[src/rtl/instr_prefetch.sv]
// Instruction prefetch stage: issues sequential word fetches, buffers PC-tagged
// responses in a small FIFO and presents them to decode with a valid/nStall handshake.
module instr_prefetch #(
    parameter int DEPTH = 4,
    parameter int ADDR_W = 16,
    parameter int DATA_W = 32,
    parameter logic [ADDR_W-1:0] RESET_PC = '0
) (
    input  logic                      Clock,
    input  logic                      nReset,
    output logic                      IMemReq,
    output logic [ADDR_W-1:0]         IMemAddr,
    input  logic [DATA_W-1:0]         IMemData,
    input  logic                      Redirect,
    input  logic [ADDR_W-1:0]         RedirectPC,
    output logic                      InstrValid,
    output logic [DATA_W-1:0]         InstrOut,
    output logic [ADDR_W-1:0]         InstrPC,
    input  logic                      nStall,
    output logic [$clog2(DEPTH):0]    Level
);

    localparam int PTR_W = $clog2(DEPTH);
    localparam int LVL_W = PTR_W + 1;

    logic [ADDR_W-1:0] fetchPc;
    logic              inflight;
    logic [ADDR_W-1:0] inflightPc;
    logic [PTR_W-1:0]  wrPtr;
    logic [PTR_W-1:0]  rdPtr;
    logic [LVL_W-1:0]  level;
    logic [DATA_W-1:0] dataMem [DEPTH];
    logic [ADDR_W-1:0] pcMem   [DEPTH];

    logic push;
    logic pop;
    logic unusedRedirectLsb;

    assign unusedRedirectLsb = ^RedirectPC[1:0];

    // Space is judged on registered occupancy plus the outstanding response only;
    // a same-cycle pop never frees a slot for this cycle's request.
    always_comb begin
        IMemReq    = nReset && !Redirect && ((int'(level) + int'(inflight)) < DEPTH);
        IMemAddr   = fetchPc;
        InstrValid = (level != '0);
        InstrOut   = dataMem[rdPtr];
        InstrPC    = pcMem[rdPtr];
        Level      = level;
        push       = inflight;
        pop        = InstrValid && nStall;
    end

    always_ff @(posedge Clock or negedge nReset) begin
        if (!nReset) begin
            fetchPc    <= RESET_PC;
            inflight   <= 1'b0;
            inflightPc <= '0;
            wrPtr      <= '0;
            rdPtr      <= '0;
            level      <= '0;
            for (int unsigned i = 0; i < DEPTH; i++) begin
                dataMem[i] <= '0;
                pcMem[i]   <= '0;
            end
        end else if (Redirect) begin
            // Clearing inflight drops the response arriving this cycle.
            fetchPc  <= {RedirectPC[ADDR_W-1:2], 2'b00};
            inflight <= 1'b0;
            wrPtr    <= '0;
            rdPtr    <= '0;
            level    <= '0;
        end else begin
            inflight <= IMemReq;
            if (IMemReq) begin
                inflightPc <= fetchPc;
                fetchPc    <= fetchPc + ADDR_W'(4);
            end
            if (push) begin
                dataMem[wrPtr] <= IMemData;
                pcMem[wrPtr]   <= inflightPc;
                wrPtr          <= wrPtr + PTR_W'(1);
            end
            if (pop) begin
                rdPtr <= rdPtr + PTR_W'(1);
            end
            level <= level + LVL_W'(push) - LVL_W'(pop);
        end
    end

endmodule

[config.mk]
export PLATFORM = asap7
export DESIGN_NAME = instr_prefetch
export DESIGN_NICKNAME = d
export VERILOG_FILES = /design/src/rtl/instr_prefetch.sv
export SDC_FILE = /design/constraint.sdc
export NUM_CORES = 1
export LEC_CHECK = 0
export CAP_MARGIN = 25
export CORE_UTILIZATION = 65
export CORNER = BC
export DETAILED_ROUTE_END_ITERATION = 6
export DONT_BUFFER_PORTS = 1
export PLACE_DENSITY = 0.91
export SLEW_MARGIN = 20
export SYNTH_ARGS = -nofsm -noshare
export SYNTH_HDL_FRONTEND = slang
export SYNTH_SLANG_ARGS = --single-unit
[constraint.sdc]
# times in ps, capacitances in fF
create_clock -name Clock -period 560 [get_ports Clock]
set_clock_uncertainty 15 [all_clocks]
set_input_delay 56 -clock Clock [delete_from_list [all_inputs] [get_ports Clock]]
set_output_delay 56 -clock Clock [all_outputs]
set_load 5 [all_outputs]
**Word level (Yosys, flattened, before mapping)**

Cells that the tools add are included.

- Register bits: 232

- $lt $le $gt $ge: 4
- Reduce and logical (&&, ||, !) cells: 11
- Muxes and demuxes: 20
- Add/subtract/negate cells: 6
- Bitwise logic cells: 3

Operators by type and width:

| kind | count |
|---|---|
| 128-bit bitwise mux | 1 |
| 32-bit two-way mux | 3 |
| 16-bit two-way mux | 5 |
| 32-bit binary-select mux with 2-bit select | 1 |
| 64-bit bitwise mux | 1 |
| 32-bit demux with 2-bit select | 1 |
| 16-bit binary-select mux with 2-bit select | 1 |
| 16-bit demux with 2-bit select | 1 |
| 16-bit by 3-bit adder with 16-bit output (second input constant) | 1 |
| 2-bit two-way mux | 4 |
| 3-bit greater-or-equal comparator (second input constant) | 2 |
| 2-bit NOT with 3-bit output | 2 |
| 2-bit nonzero test | 3 |
| 2-bit by 1-bit adder with 2-bit output (second input constant) | 2 |
| 3-bit by 1-bit adder with 4-bit output | 1 |
| 1-bit logical AND | 4 |
| 4-bit by 3-bit < comparator with 1-bit output (second input constant) | 1 |
| 2-bit AND reduction | 2 |
| 3-bit by 1-bit adder with 3-bit output | 1 |
| 3-bit by 1-bit < comparator with 1-bit output (second input constant) | 1 |
| 3-bit two-way mux | 1 |
| 3-bit nonzero test | 1 |
| 3-bit by 1-bit subtractor with 3-bit output | 1 |
| 1-bit logical NOT | 1 |
| other kinds (2) | 2 |

**Depth between registers and ports, before layout**

Gate-level depths: netlist of run 1.

- Depth in word-level cells: 6
- Gate-level depth with buffers: 7

**Worst setup path before layout of run 1**

No wires, ideal clock.

- Kind: flip-flop to output port
- Start: register rdPtr[0]
- End: output InstrOut[10]
- Buffers on the path: 3
- Data arrival time: 163.0 ps
- Setup slack: 326.0 ps
- Cell stages (with the launch flop): 7
- Cell sequence: DFFASRHQNx1 > BUFx2 > BUFx2 > BUFx2 > NOR2x1 > AO21x1 > AO21x1

- Cells in the longest elaborated chain, start to end: 4

Ends and longest elaborated chain:

| item | RTL line | RTL |
|---|---|---|
| start: declaration | 30 | `logic [PTR_W-1:0] rdPtr;` |
| start signal: assignment | 85 | `rdPtr <= rdPtr + PTR_W'(1);` |
| 2-bit NOT with 3-bit output (implied by the code) | 47 | `InstrOut = dataMem[rdPtr];` |
| 32-bit binary-select mux with 2-bit select | 47 |  |
| 32-bit two-way mux (implied by the code) (2 in a row) | 47 |  |
| end: declaration | 17 | `output logic [DATA_W-1:0] InstrOut,` |

Every way passes these cells. The select of a mux whose other input is x is not followed.

**Worst setup path in the final report of run 1**

- Start: register inflight
- End: output IMemReq

- Cells in the longest elaborated chain, start to end: 3

Ends and longest elaborated chain:

| item | RTL line | RTL |
|---|---|---|
| start: declaration | 27 | `logic inflight;` |
| start signal: assignment | 74 | `inflight <= IMemReq;` |
| 3-bit by 1-bit adder with 4-bit output | 44 | `IMemReq = nReset && !Redirect && ((int'(level) + int'(inflight)) < DEPTH);` |
| 4-bit by 3-bit < comparator with 1-bit output | 44 |  |
| 1-bit logical AND | 44 |  |
| end: declaration | 11 | `output logic IMemReq,` |

Every way passes these cells.

==> results.sh, run 1 <==
export IMPL_core_area_sq_um=248
export IMPL_synth_avg_cell_area_sq_um=0.144
export IMPL_worst_slack_ps=152
export IMPL_grt_pass1_vias=10848
export IMPL_clk_latency_ps=71
export IMPL_synth_compound_area_share_pct=22.5
export IMPL_cts_sinks=220
export IMPL_seqPwrFrac_pct=39.1
export IMPL_io_buffers=0
export IMPL_path_max_fanout=28
export IMPL_power_frac_clock_pct=18.1
export IMPL_cts_made_buffers=25
export IMPL_setup_tns_ps=0
export IMPL_die_w_um=17.9
export IMPL_num_antenna_cells=0
export IMPL_slew_viol_final=0
export IMPL_vias_per_cell=7.21
export IMPL_ys_seq_elements=220
export IMPL_pwr_share_comb_pct=42.7
export IMPL_wl_m3_mm=1.79
export IMPL_crit_buf_inv=1
export IMPL_m2Wirelength_mm=1.06
export IMPL_dr_pass1_iters=4
export IMPL_area_growth_pct=16.1
export IMPL_async_reset_ff_share_pct=100
export IMPL_pre_cts_slack_ps=229
export IMPL_wl_m4_um=476
export IMPL_num_vias=11646
export IMPL_finalNetCount=1541
export IMPL_grt_pass1_wl_mm=5.45
export IMPL_initial_utilization_pct=66.2
export IMPL_grt_use_total_pct=12.8
export IMPL_boundaryPins=121
export IMPL_critical_path_class="reg2out"
export IMPL_synthXorXnorAreaFrac_pct=0.782
export IMPL_maxCapViolCount=0
export IMPL_synthAdderAreaFrac_pct=0.124
export IMPL_ys_top_cells_by_area="DFFASRHQNx1, AO21x1, AND2x2"
export IMPL_worst_pin_slew_ps=251
export IMPL_die_h_um=17.9
export IMPL_startpoint_type="flop"
export IMPL_final_layout_size_suffix_gt1_share_pct=30.7
export IMPL_fin_crit_ps=408
export IMPL_ctsRootBufferMaster="BUFx4"
export IMPL_total_leakage_power_nw=99.0
export IMPL_grt_max_degree=221
export IMPL_switching_share_pct=39.0
export IMPL_cp_arrival_ps=337
export IMPL_hold_viol=0
export IMPL_die_area_sq_um=320
export IMPL_finalWeightedCongestion=0.550
export IMPL_grt_ovfl_total=0
export IMPL_yosys_area_share_simple_pct=18.7
export IMPL_endpoint_kind="primary output"
export IMPL_hold_worst_slack_ps=4.00
export IMPL_num_rows=58
export IMPL_synth_area_sq_um=164
export IMPL_path_cells="NOR3x1 -> OR3x1 -> INVx6"
export IMPL_path_clk_slew_ps=13
export IMPL_ant_nets=0
export IMPL_cell_internal_pwr_mw=1.49
export IMPL_htreeDepth=1
export IMPL_post_dp_hpwl_mm=1.90
export IMPL_hold_path_class="in2reg"
export IMPL_syn_inst=1139
export IMPL_synth_warnings=1
export IMPL_remaining_drc_errors=0
export IMPL_synth_area_leader_cell="DFFASRHQNx1"
export IMPL_yosysSeqAreaShare_pct=50.8
export IMPL_critPathTopFamily="simple AND/OR/NAND/NOR gates"
export IMPL_slew_headroom_pct=21.5
export IMPL_required_ps=489
export IMPL_cp_slowest_cell="OR3x1"
export IMPL_yosys_cell_types_count=38
export IMPL_ys_flop_type="DFFASRHQNx1"
export IMPL_cts_setup_buffers=0
export IMPL_power_density_mw_per_mm2=12800
export IMPL_cts_tree="done"
export IMPL_p_switching_mw=0.955
export IMPL_wirelength_mm=3.39
export IMPL_synth_comb_area_leader="compound AO/OA/AOI/OAI gates"
export IMPL_rsz0062_at_grt="no"
export IMPL_clockBufferDepth=3
export IMPL_finalSetupViolCount=0
export IMPL_ir_drop_uv=5820
export IMPL_critPathMaxStageDelay_ps=94
export IMPL_fmax_mhz=2450
export IMPL_status="complete, no violations"
export IMPL_cts_hold_buf=171
export IMPL_wire_per_inst_um=2.10
export IMPL_period_share_pct=72.8
export IMPL_drtIter0Drc=292
export IMPL_yosysTopAreaCellShare_pct=50.8
[sequential cells by signal, indices dropped and copies added (netlist names)]
name,flops
dataMem,128
pcMem,56
IMemAddr,14
inflightPc,14
Level,3
rdPtr,2
wrPtr,2
inflight,1
[cell type report]
class	instances	area, sq um
clock buffer	38	5.53
clock inverter	1	0.0729
fill	1030	57.2
inverter	102	4.55
multi-input combinational	726	69.1
sequential	220	83.4
tap	116	3.38
tie	224	9.80
timing repair buffer	189	14.8
[stage by stage]
| stage | cell area (sq um) | total power, mW | cells | utilization, % |
|---|---|---|---|---|
| global placement | 171 | 1.90 | 1396 | 69.0 |
| floorplan | 174 | 1.84 | 1361 | - |
| detailed placement | 171 | 1.91 | 1398 | 69.1 |
| global route | 191 | 2.51 | 1616 | 76.9 |
| finish | 191 | 2.45 | 1616 | 76.9 |
| CTS | 189 | 2.43 | 1608 | 76.5 |
[per-layer routing]
layer / GRT usage (%) / share of wire [%] / up-vias
M7: 0 / 0 / -
M6: 0 / 0 / 0
M5: 2.04 / 2.0 / 0
M4: 3.21 / 14 / 102
M3: 27.2 / 53 / 1037
M2: 30.1 / 31 / 6303
M1: - / - / 4204
[placed cells by master (no fill, tap or decap), types with 3 or more instances in the layout]
cell         instances
AO32x1               6
BUFx8               24
XNOR2x2              6
AND3x1               4
AND2x2             116
TIELOx1              4
OR4x1                6
BUFx4                3
DFFASRHQNx1        220
OAI21x1             15
OA211x2             49
AO21x1             223
AND4x1               4
BUFx3                7
OA21x2              31
NAND2x1             78
INVx1              100
NOR2x1             100
AOI21x1             44
OR2x2               16
OR3x1                6
OR5x1                3
TIEHIx1            220
BUFx2              186
[worst paths after layout]
path	endpoint	from	cells after the start	slack (ps)
min in group asynchronous	pcMem[44]	nReset	4	11
max in group asynchronous	IMemAddr[2]	nReset	4	456
worst min-delay path	Level[1]	nStall	3	4
worst max register to register	IMemAddr[5]	inflight	7	199
worst max-delay path	IMemReq	inflight	3	152
worst min register to register	pcMem[40]	pcMem[40]	1	23
[power by group through the flow]
| stage | clock (mW) | sequential [mW] | combinational [mW] |
|---|---|---|---|
| after floorplan | 0 | 0.944 | 0.897 |
| after global placement | 0 | 0.962 | 0.936 |
| after detailed placement | 0 | 0.966 | 0.948 |
| after CTS | 0.444 | 0.956 | 1.03 |
| after global routing | 0.463 | 0.967 | 1.08 |
| final | 0.444 | 0.958 | 1.05 |
[worst min-delay path, stage by stage]
cell and delay (ps):
AND3x1 20, FAx1 11, AND2x2 15
[kinds of logic (layout without fill, tap and decap cells)]
kind of cell / after synthesis / in the layout
AND/OR/NAND/NOR: 343 / 343
buffers and inverters: 191 / 330
flip-flops: 220 / 220
XOR/XNOR: 8 / 8
AO/OA/AOI/OAI: 374 / 374
adder cells (fa/ha/maj): 1 / 1
other: 2 / 224
[synthesized netlist by cell type, types with 3 or more instances]
master         n
OR3x1          6
OR5x1          3
AND4x1         4
OR2x2         16
NAND2x1       78
OA21x2        31
OA211x2       49
AO21x1       223
INVx1        100
BUFx3         15
XNOR2x2        6
BUFx2         68
DFFASRHQNx1  220
BUFx4f         4
NOR2x1       100
AND3x1         6
AO32x1         6
AND2x2       116
OR4x1          6
OAI21x1       15
AOI21x1       44
Power figures use the tool's default switching activity.
==> run 2: changes to the inputs <==
- CORE_UTILIZATION: 65 -> 57
- PLACE_DENSITY: 0.91 -> 0.85
- clock period: 560 -> 340 ps (I/O delays scaled with it)
==> run 2 against run 1 <==
Critical path depth grew 1. Via count grew 5.6%. Critical endpoint is now InstrOut[2]. Critical path type unchanged. Global-route usage shrank 0.93 points. Highest routed layer unchanged.
==> results.sh, run 2 (synthesis results as in run 1) <==
export IMPL_status="complete, no violations"
export IMPL_area_growth_pct=22.1
export IMPL_finalNetCount=1665
export IMPL_final_layout_size_suffix_gt1_share_pct=36.0
export IMPL_switching_share_pct=38.8
export IMPL_p_switching_mw=1.59
export IMPL_dr_pass1_iters=4
export IMPL_cts_made_buffers=25
export IMPL_cts_setup_buffers=0
export IMPL_num_antenna_cells=0
export IMPL_pre_cts_slack_ps=84.3
export IMPL_die_w_um=19.0
export IMPL_maxCapViolCount=0
export IMPL_setup_tns_ps=0
export IMPL_ir_drop_uv=8320
export IMPL_num_vias=12296
export IMPL_final_cells=1750
export IMPL_remaining_drc_errors=0
export IMPL_worst_pin_slew_ps=179
export IMPL_wire_per_inst_um=2.02
export IMPL_place_inst=1415
export IMPL_ctsRootBufferMaster="BUFx4"
export IMPL_post_dp_hpwl_mm=1.89
export IMPL_slew_headroom_pct=44.1
export IMPL_drtIter0Drc=366
export IMPL_period_share_pct=95.9
export IMPL_grt_pass1_wl_mm=5.66
export IMPL_final_common_cell="BUFx2"
export IMPL_grt_max_degree=220
export IMPL_cts_tree="done"
export IMPL_startpoint_type="flop"
export IMPL_grt_use_total_pct=11.8
export IMPL_fmax_mhz=3070
export IMPL_fin_crit_ps=326
export IMPL_hold_path_class="in2async"
export IMPL_critical_path_class="reg2out"
export IMPL_htreeDepth=1
export IMPL_ant_nets=0
export IMPL_finalWeightedCongestion=0.552
export IMPL_cp_arrival_ps=277
export IMPL_clk_latency_ps=74
export IMPL_hold_worst_slack_ps=2.74
export IMPL_largestRegisters="dataMem: 128 flops, pcMem: 56 flops"
export IMPL_wirelength_mm=3.54
export IMPL_clockBufferDepth=3
export IMPL_grt_ovfl_total=0
export IMPL_hold_viol=0
export IMPL_initial_utilization_pct=58.0
export IMPL_power_frac_clock_pct=18.5
export IMPL_largest_reg_flops=128
export IMPL_layout_common_cells="BUFx2, AO21x1, DFFASRHQNx1, TIEHIx1, AND2x2"
export IMPL_pwr_share_comb_pct=43.1
export IMPL_rsz0062_at_grt="no"
export IMPL_die_area_sq_um=360
export IMPL_path_clk_slew_ps=12
export IMPL_total_leakage_power_nw=106
export IMPL_fill_cells=1176
export IMPL_slew_viol_final=0
export IMPL_finalSetupViolCount=0
export IMPL_largest_register="dataMem"
export IMPL_path_max_fanout=61
export IMPL_cell_internal_pwr_mw=2.51
export IMPL_cts_sinks=220
export IMPL_worst_slack_ps=13.9
export IMPL_grt_pass1_vias=11394
export IMPL_core_area_sq_um=283
export IMPL_seqPwrFrac_pct=38.4
export IMPL_power_density_mw_per_mm2=20500
export IMPL_die_h_um=19.0
export IMPL_vias_per_cell=7.03
export IMPL_endpoint_kind="primary output"
export IMPL_boundaryPins=121
export IMPL_num_rows=62
export IMPL_io_buffers=0
export IMPL_required_ps=291
run 2: cell types whose count changed in the layout (fill, tap and decap cells not counted), moves of 3 or more:
| cell | change |
|---|---|
| BUFx2 | +116 |
| BUFx6f | +3 |
| BUFx3 | +7 |
| BUFx8 | +3 |
run 2: area by class of cell:
| class | instances | area [sq um] | share of cell area (%) |
|---|---|---|---|
| Tie cell | 224 | 9.80 | 4.89 |
| Multi-Input combinational cell | 726 | 69.1 | 34.5 |
| Timing Repair Buffer | 313 | 24.0 | 12.0 |
| Inverter | 102 | 4.55 | 2.27 |
| Tap cell | 124 | 3.62 | 1.81 |
| Clock buffer | 41 | 5.89 | 2.94 |
| Sequential cell | 220 | 83.4 | 41.6 |
run 2: final timing paths:
| check | slack, ps | start | depth (start not counted) | endpoint |
|---|---|---|---|---|
| worst max-delay path | 14 | rdPtr[0] | 4 | InstrOut[2] |
| worst min-delay path | 3 | nReset | 5 | pcMem[58] |
| worst max register to register | 70 | Level[0] | 7 | IMemAddr[12] |
| worst min register to register | 23 | pcMem[34] | 1 | pcMem[34] |
| max in group asynchronous | 210 | nReset | 6 | dataMem[102] |
| min in group Clock | 3 | IMemData[11] | 5 | dataMem[43] |
run 2: repair_timing:
item / 4_1_cts / 5_1_grt
hold buffers: 286 / 6
setup endpoints to repair: 0 / 0
endpoints found under the hold margin: 382 / 47
run 2: stage by stage:
| step | area (sq um) | util, % | total power [mW] |
|---|---|---|---|
| after global routing | 200 | 70.8 | 4.21 |
| after floorplan | 174 | - | 3.03 |
| final | 200 | 70.8 | 4.10 |
| after global placement | 172 | 60.9 | 3.13 |
| after detailed placement | 172 | 60.9 | 3.15 |
| after CTS | 199 | 70.4 | 4.07 |
run 2: layer usage:
layer / up-vias / global-route usage (%) / wire, um
M6: 0 / 0 / 0
M5: 0 / 2.15 / 93
M4: 125 / 2.85 / 474
M1: 4454 / - / -
M2: 6630 / 27.2 / 1130
M7: - / 0 / 0
M3: 1087 / 25.5 / 1850
run 2: power by group through the flow:
| stage | combinational (mW) | clock, mW | sequential (mW) |
|---|---|---|---|
| final | 1.77 | 0.758 | 1.58 |
| after global routing | 1.83 | 0.792 | 1.59 |
| after CTS | 1.74 | 0.759 | 1.57 |
| after detailed placement | 1.56 | 0 | 1.59 |
| after global placement | 1.54 | 0 | 1.59 |
| after floorplan | 1.48 | 0 | 1.55 |
run 2: critical path, stage by stage, from the launching register on:
cell,delay (ps)
DFFASRHQNx1,49
BUFx3,53
NOR2x1,26
AO21x1,21
AO21x1,27
==> run 3: changes to the inputs <==
- SETUP_SLACK_MARGIN: unset -> 20.0
==> run 3 against run 2 <==
Die area did not move. Final cell count is the same. Via count increased by 0.52%. Critical endpoint is now InstrOut[15]. Largest cell class unchanged. Largest power group unchanged.
==> results.sh, run 3 (synthesis results as in run 1) <==
export IMPL_setup_tns_ps=0
export IMPL_num_antenna_cells=0
export IMPL_largest_register="dataMem"
export IMPL_htreeDepth=1
export IMPL_fill_cells=1174
export IMPL_worst_pin_slew_ps=178
export IMPL_drtIter0Drc=400
export IMPL_largest_reg_flops=128
export IMPL_core_area_sq_um=283
export IMPL_cts_setup_buffers=0
export IMPL_required_ps=291
export IMPL_hold_viol=0
export IMPL_grt_ovfl_total=0
export IMPL_finalWeightedCongestion=0.552
export IMPL_finalSetupViolCount=0
export IMPL_wl_m3_mm=1.85
export IMPL_area_growth_pct=22.1
export IMPL_status="complete, no violations"
export IMPL_maxCapViolCount=0
export IMPL_slew_viol_final=0
export IMPL_critical_path_class="reg2out"
export IMPL_cp_arrival_ps=270
export IMPL_slew_headroom_pct=44.4
export IMPL_grt_use_total_pct=11.8
export IMPL_m2Wirelength_mm=1.13
export IMPL_die_area_sq_um=360
export IMPL_num_rows=62
export IMPL_p_switching_mw=1.59
export IMPL_initial_utilization_pct=58.0
export IMPL_critPathTopFamily="flip-flops"
export IMPL_num_vias=12360
export IMPL_cts_tree="done"
export IMPL_cts_made_buffers=25
export IMPL_final_common_cell="BUFx2"
export IMPL_wl_m4_um=474
export IMPL_grt_max_degree=220
export IMPL_path_clk_slew_ps=12
export IMPL_path_cells="BUFx4 -> NAND2x1 -> OA211x2 -> AO21x1"
export IMPL_cp_slowest_cell="DFFASRHQNx1"
export IMPL_endpoint_kind="primary output"
export IMPL_placed_cell_area_sq_um=172
export IMPL_fmax_mhz=3130
export IMPL_final_layout_size_suffix_gt1_share_pct=36.0
export IMPL_ant_nets=0
export IMPL_post_dp_hpwl_mm=1.89
export IMPL_finalNetCount=1665
export IMPL_rsz0062_at_grt="yes"
export IMPL_layout_common_cells="BUFx2, AO21x1, DFFASRHQNx1, TIEHIx1, AND2x2"
export IMPL_grt_pass1_vias=11394
export IMPL_dr_pass1_iters=4
export IMPL_die_h_um=19.0
export IMPL_design_area_sq_um=200
export IMPL_vias_per_cell=7.06
export IMPL_clockBufferDepth=3
export IMPL_clk_latency_ps=74
export IMPL_path_max_fanout=57
export IMPL_boundaryPins=121
export IMPL_crit_buf_inv=1
export IMPL_fin_crit_ps=319
export IMPL_wirelength_mm=3.55
export IMPL_power_frac_clock_pct=18.5
export IMPL_period_share_pct=93.9
export IMPL_grt_pass1_wl_mm=5.66
export IMPL_total_leakage_power_nw=106
export IMPL_ir_drop_uv=8310
export IMPL_remaining_drc_errors=0
export IMPL_critPathMaxStageDelay_ps=52
export IMPL_die_w_um=19.0
export IMPL_hold_worst_slack_ps=3.05
export IMPL_cell_internal_pwr_mw=2.51
export IMPL_cts_sinks=220
export IMPL_startpoint_type="flop"
export IMPL_io_buffers=0
export IMPL_switching_share_pct=38.8
export IMPL_pwr_share_comb_pct=43.1
export IMPL_power_density_mw_per_mm2=20500
export IMPL_hold_path_class="in2reg"
export IMPL_seqPwrFrac_pct=38.5
export IMPL_largestRegisters="dataMem: 128 flops, pcMem: 56 flops"
export IMPL_wire_per_inst_um=2.03
export IMPL_ctsRootBufferMaster="BUFx4"
[run 3: stage by stage]
stage / util, % / setup slack [ps] / power, mW / instances
after floorplan: - / 119 / 3.03 / 1361
after global placement: 60.9 / 96.0 / 3.13 / 1415
after detailed placement: 60.9 / 84.3 / 3.15 / 1415
after CTS: 70.4 / 25.2 / 4.07 / 1742
after global routing: 70.8 / 19.1 / 4.21 / 1750
final: 70.8 / 20.7 / 4.10 / 1750
[run 3: layout make-up]
class / count / area (sq um) / share of cell area (%)
Clock buffer: 41 / 5.89 / 2.94
Inverter: 102 / 4.55 / 2.27
Multi-Input combinational cell: 726 / 69.1 / 34.5
Sequential cell: 220 / 83.4 / 41.6
Tap cell: 124 / 3.62 / 1.80
Tie cell: 224 / 9.80 / 4.89
Timing Repair Buffer: 313 / 24.1 / 12.0
[run 3: worst reg2reg max path: stages, from the launching register on]
cell and delay [ps]:
DFFASRHQNx1 57, NOR3x1 20, OR3x1 53, INVx6 27
AND5x1 42, AO221x1 16, BUFx2 13, BUFx2 12
[run 3: what timing repair did]
item                       CTS  global route
setup endpoints to repair    0            27
hold buffers               286             6
hold endpoints to repair   382            47
[run 3: final timing paths]
kind / from / end / slack, ps / cells after the start
worst max-delay path: rdPtr[0] / InstrOut[15] / 21 / 4
worst max register to register: Level[1] / IMemAddr[12] / 70 / 7
worst min register to register: pcMem[34] / pcMem[34] / 23 / 1
worst min-delay path: IMemData[11] / dataMem[43] / 3 / 5
min in group asynchronous: nReset / pcMem[58] / 3 / 5
max in group asynchronous: nReset / dataMem[114] / 204 / 6
[run 3: power by group through the flow]
stage	Combinational, mW	Sequential, mW	Clock [mW]
CTS	1.74	1.57	0.759
global placement	1.54	1.59	0
finish	1.77	1.58	0.757
floorplan	1.48	1.55	0
detailed placement	1.56	1.59	0
global route	1.83	1.59	0.792
[run 3: layer usage]
layer,GRT usage (%),up-vias,share of wire (%)
M7,0,-,0
M3,25.5,1112,52
M1,-,4454,-
M5,2.15,0,2.6
M2,27.2,6674,32
M6,0,0,0
M4,2.85,120,13
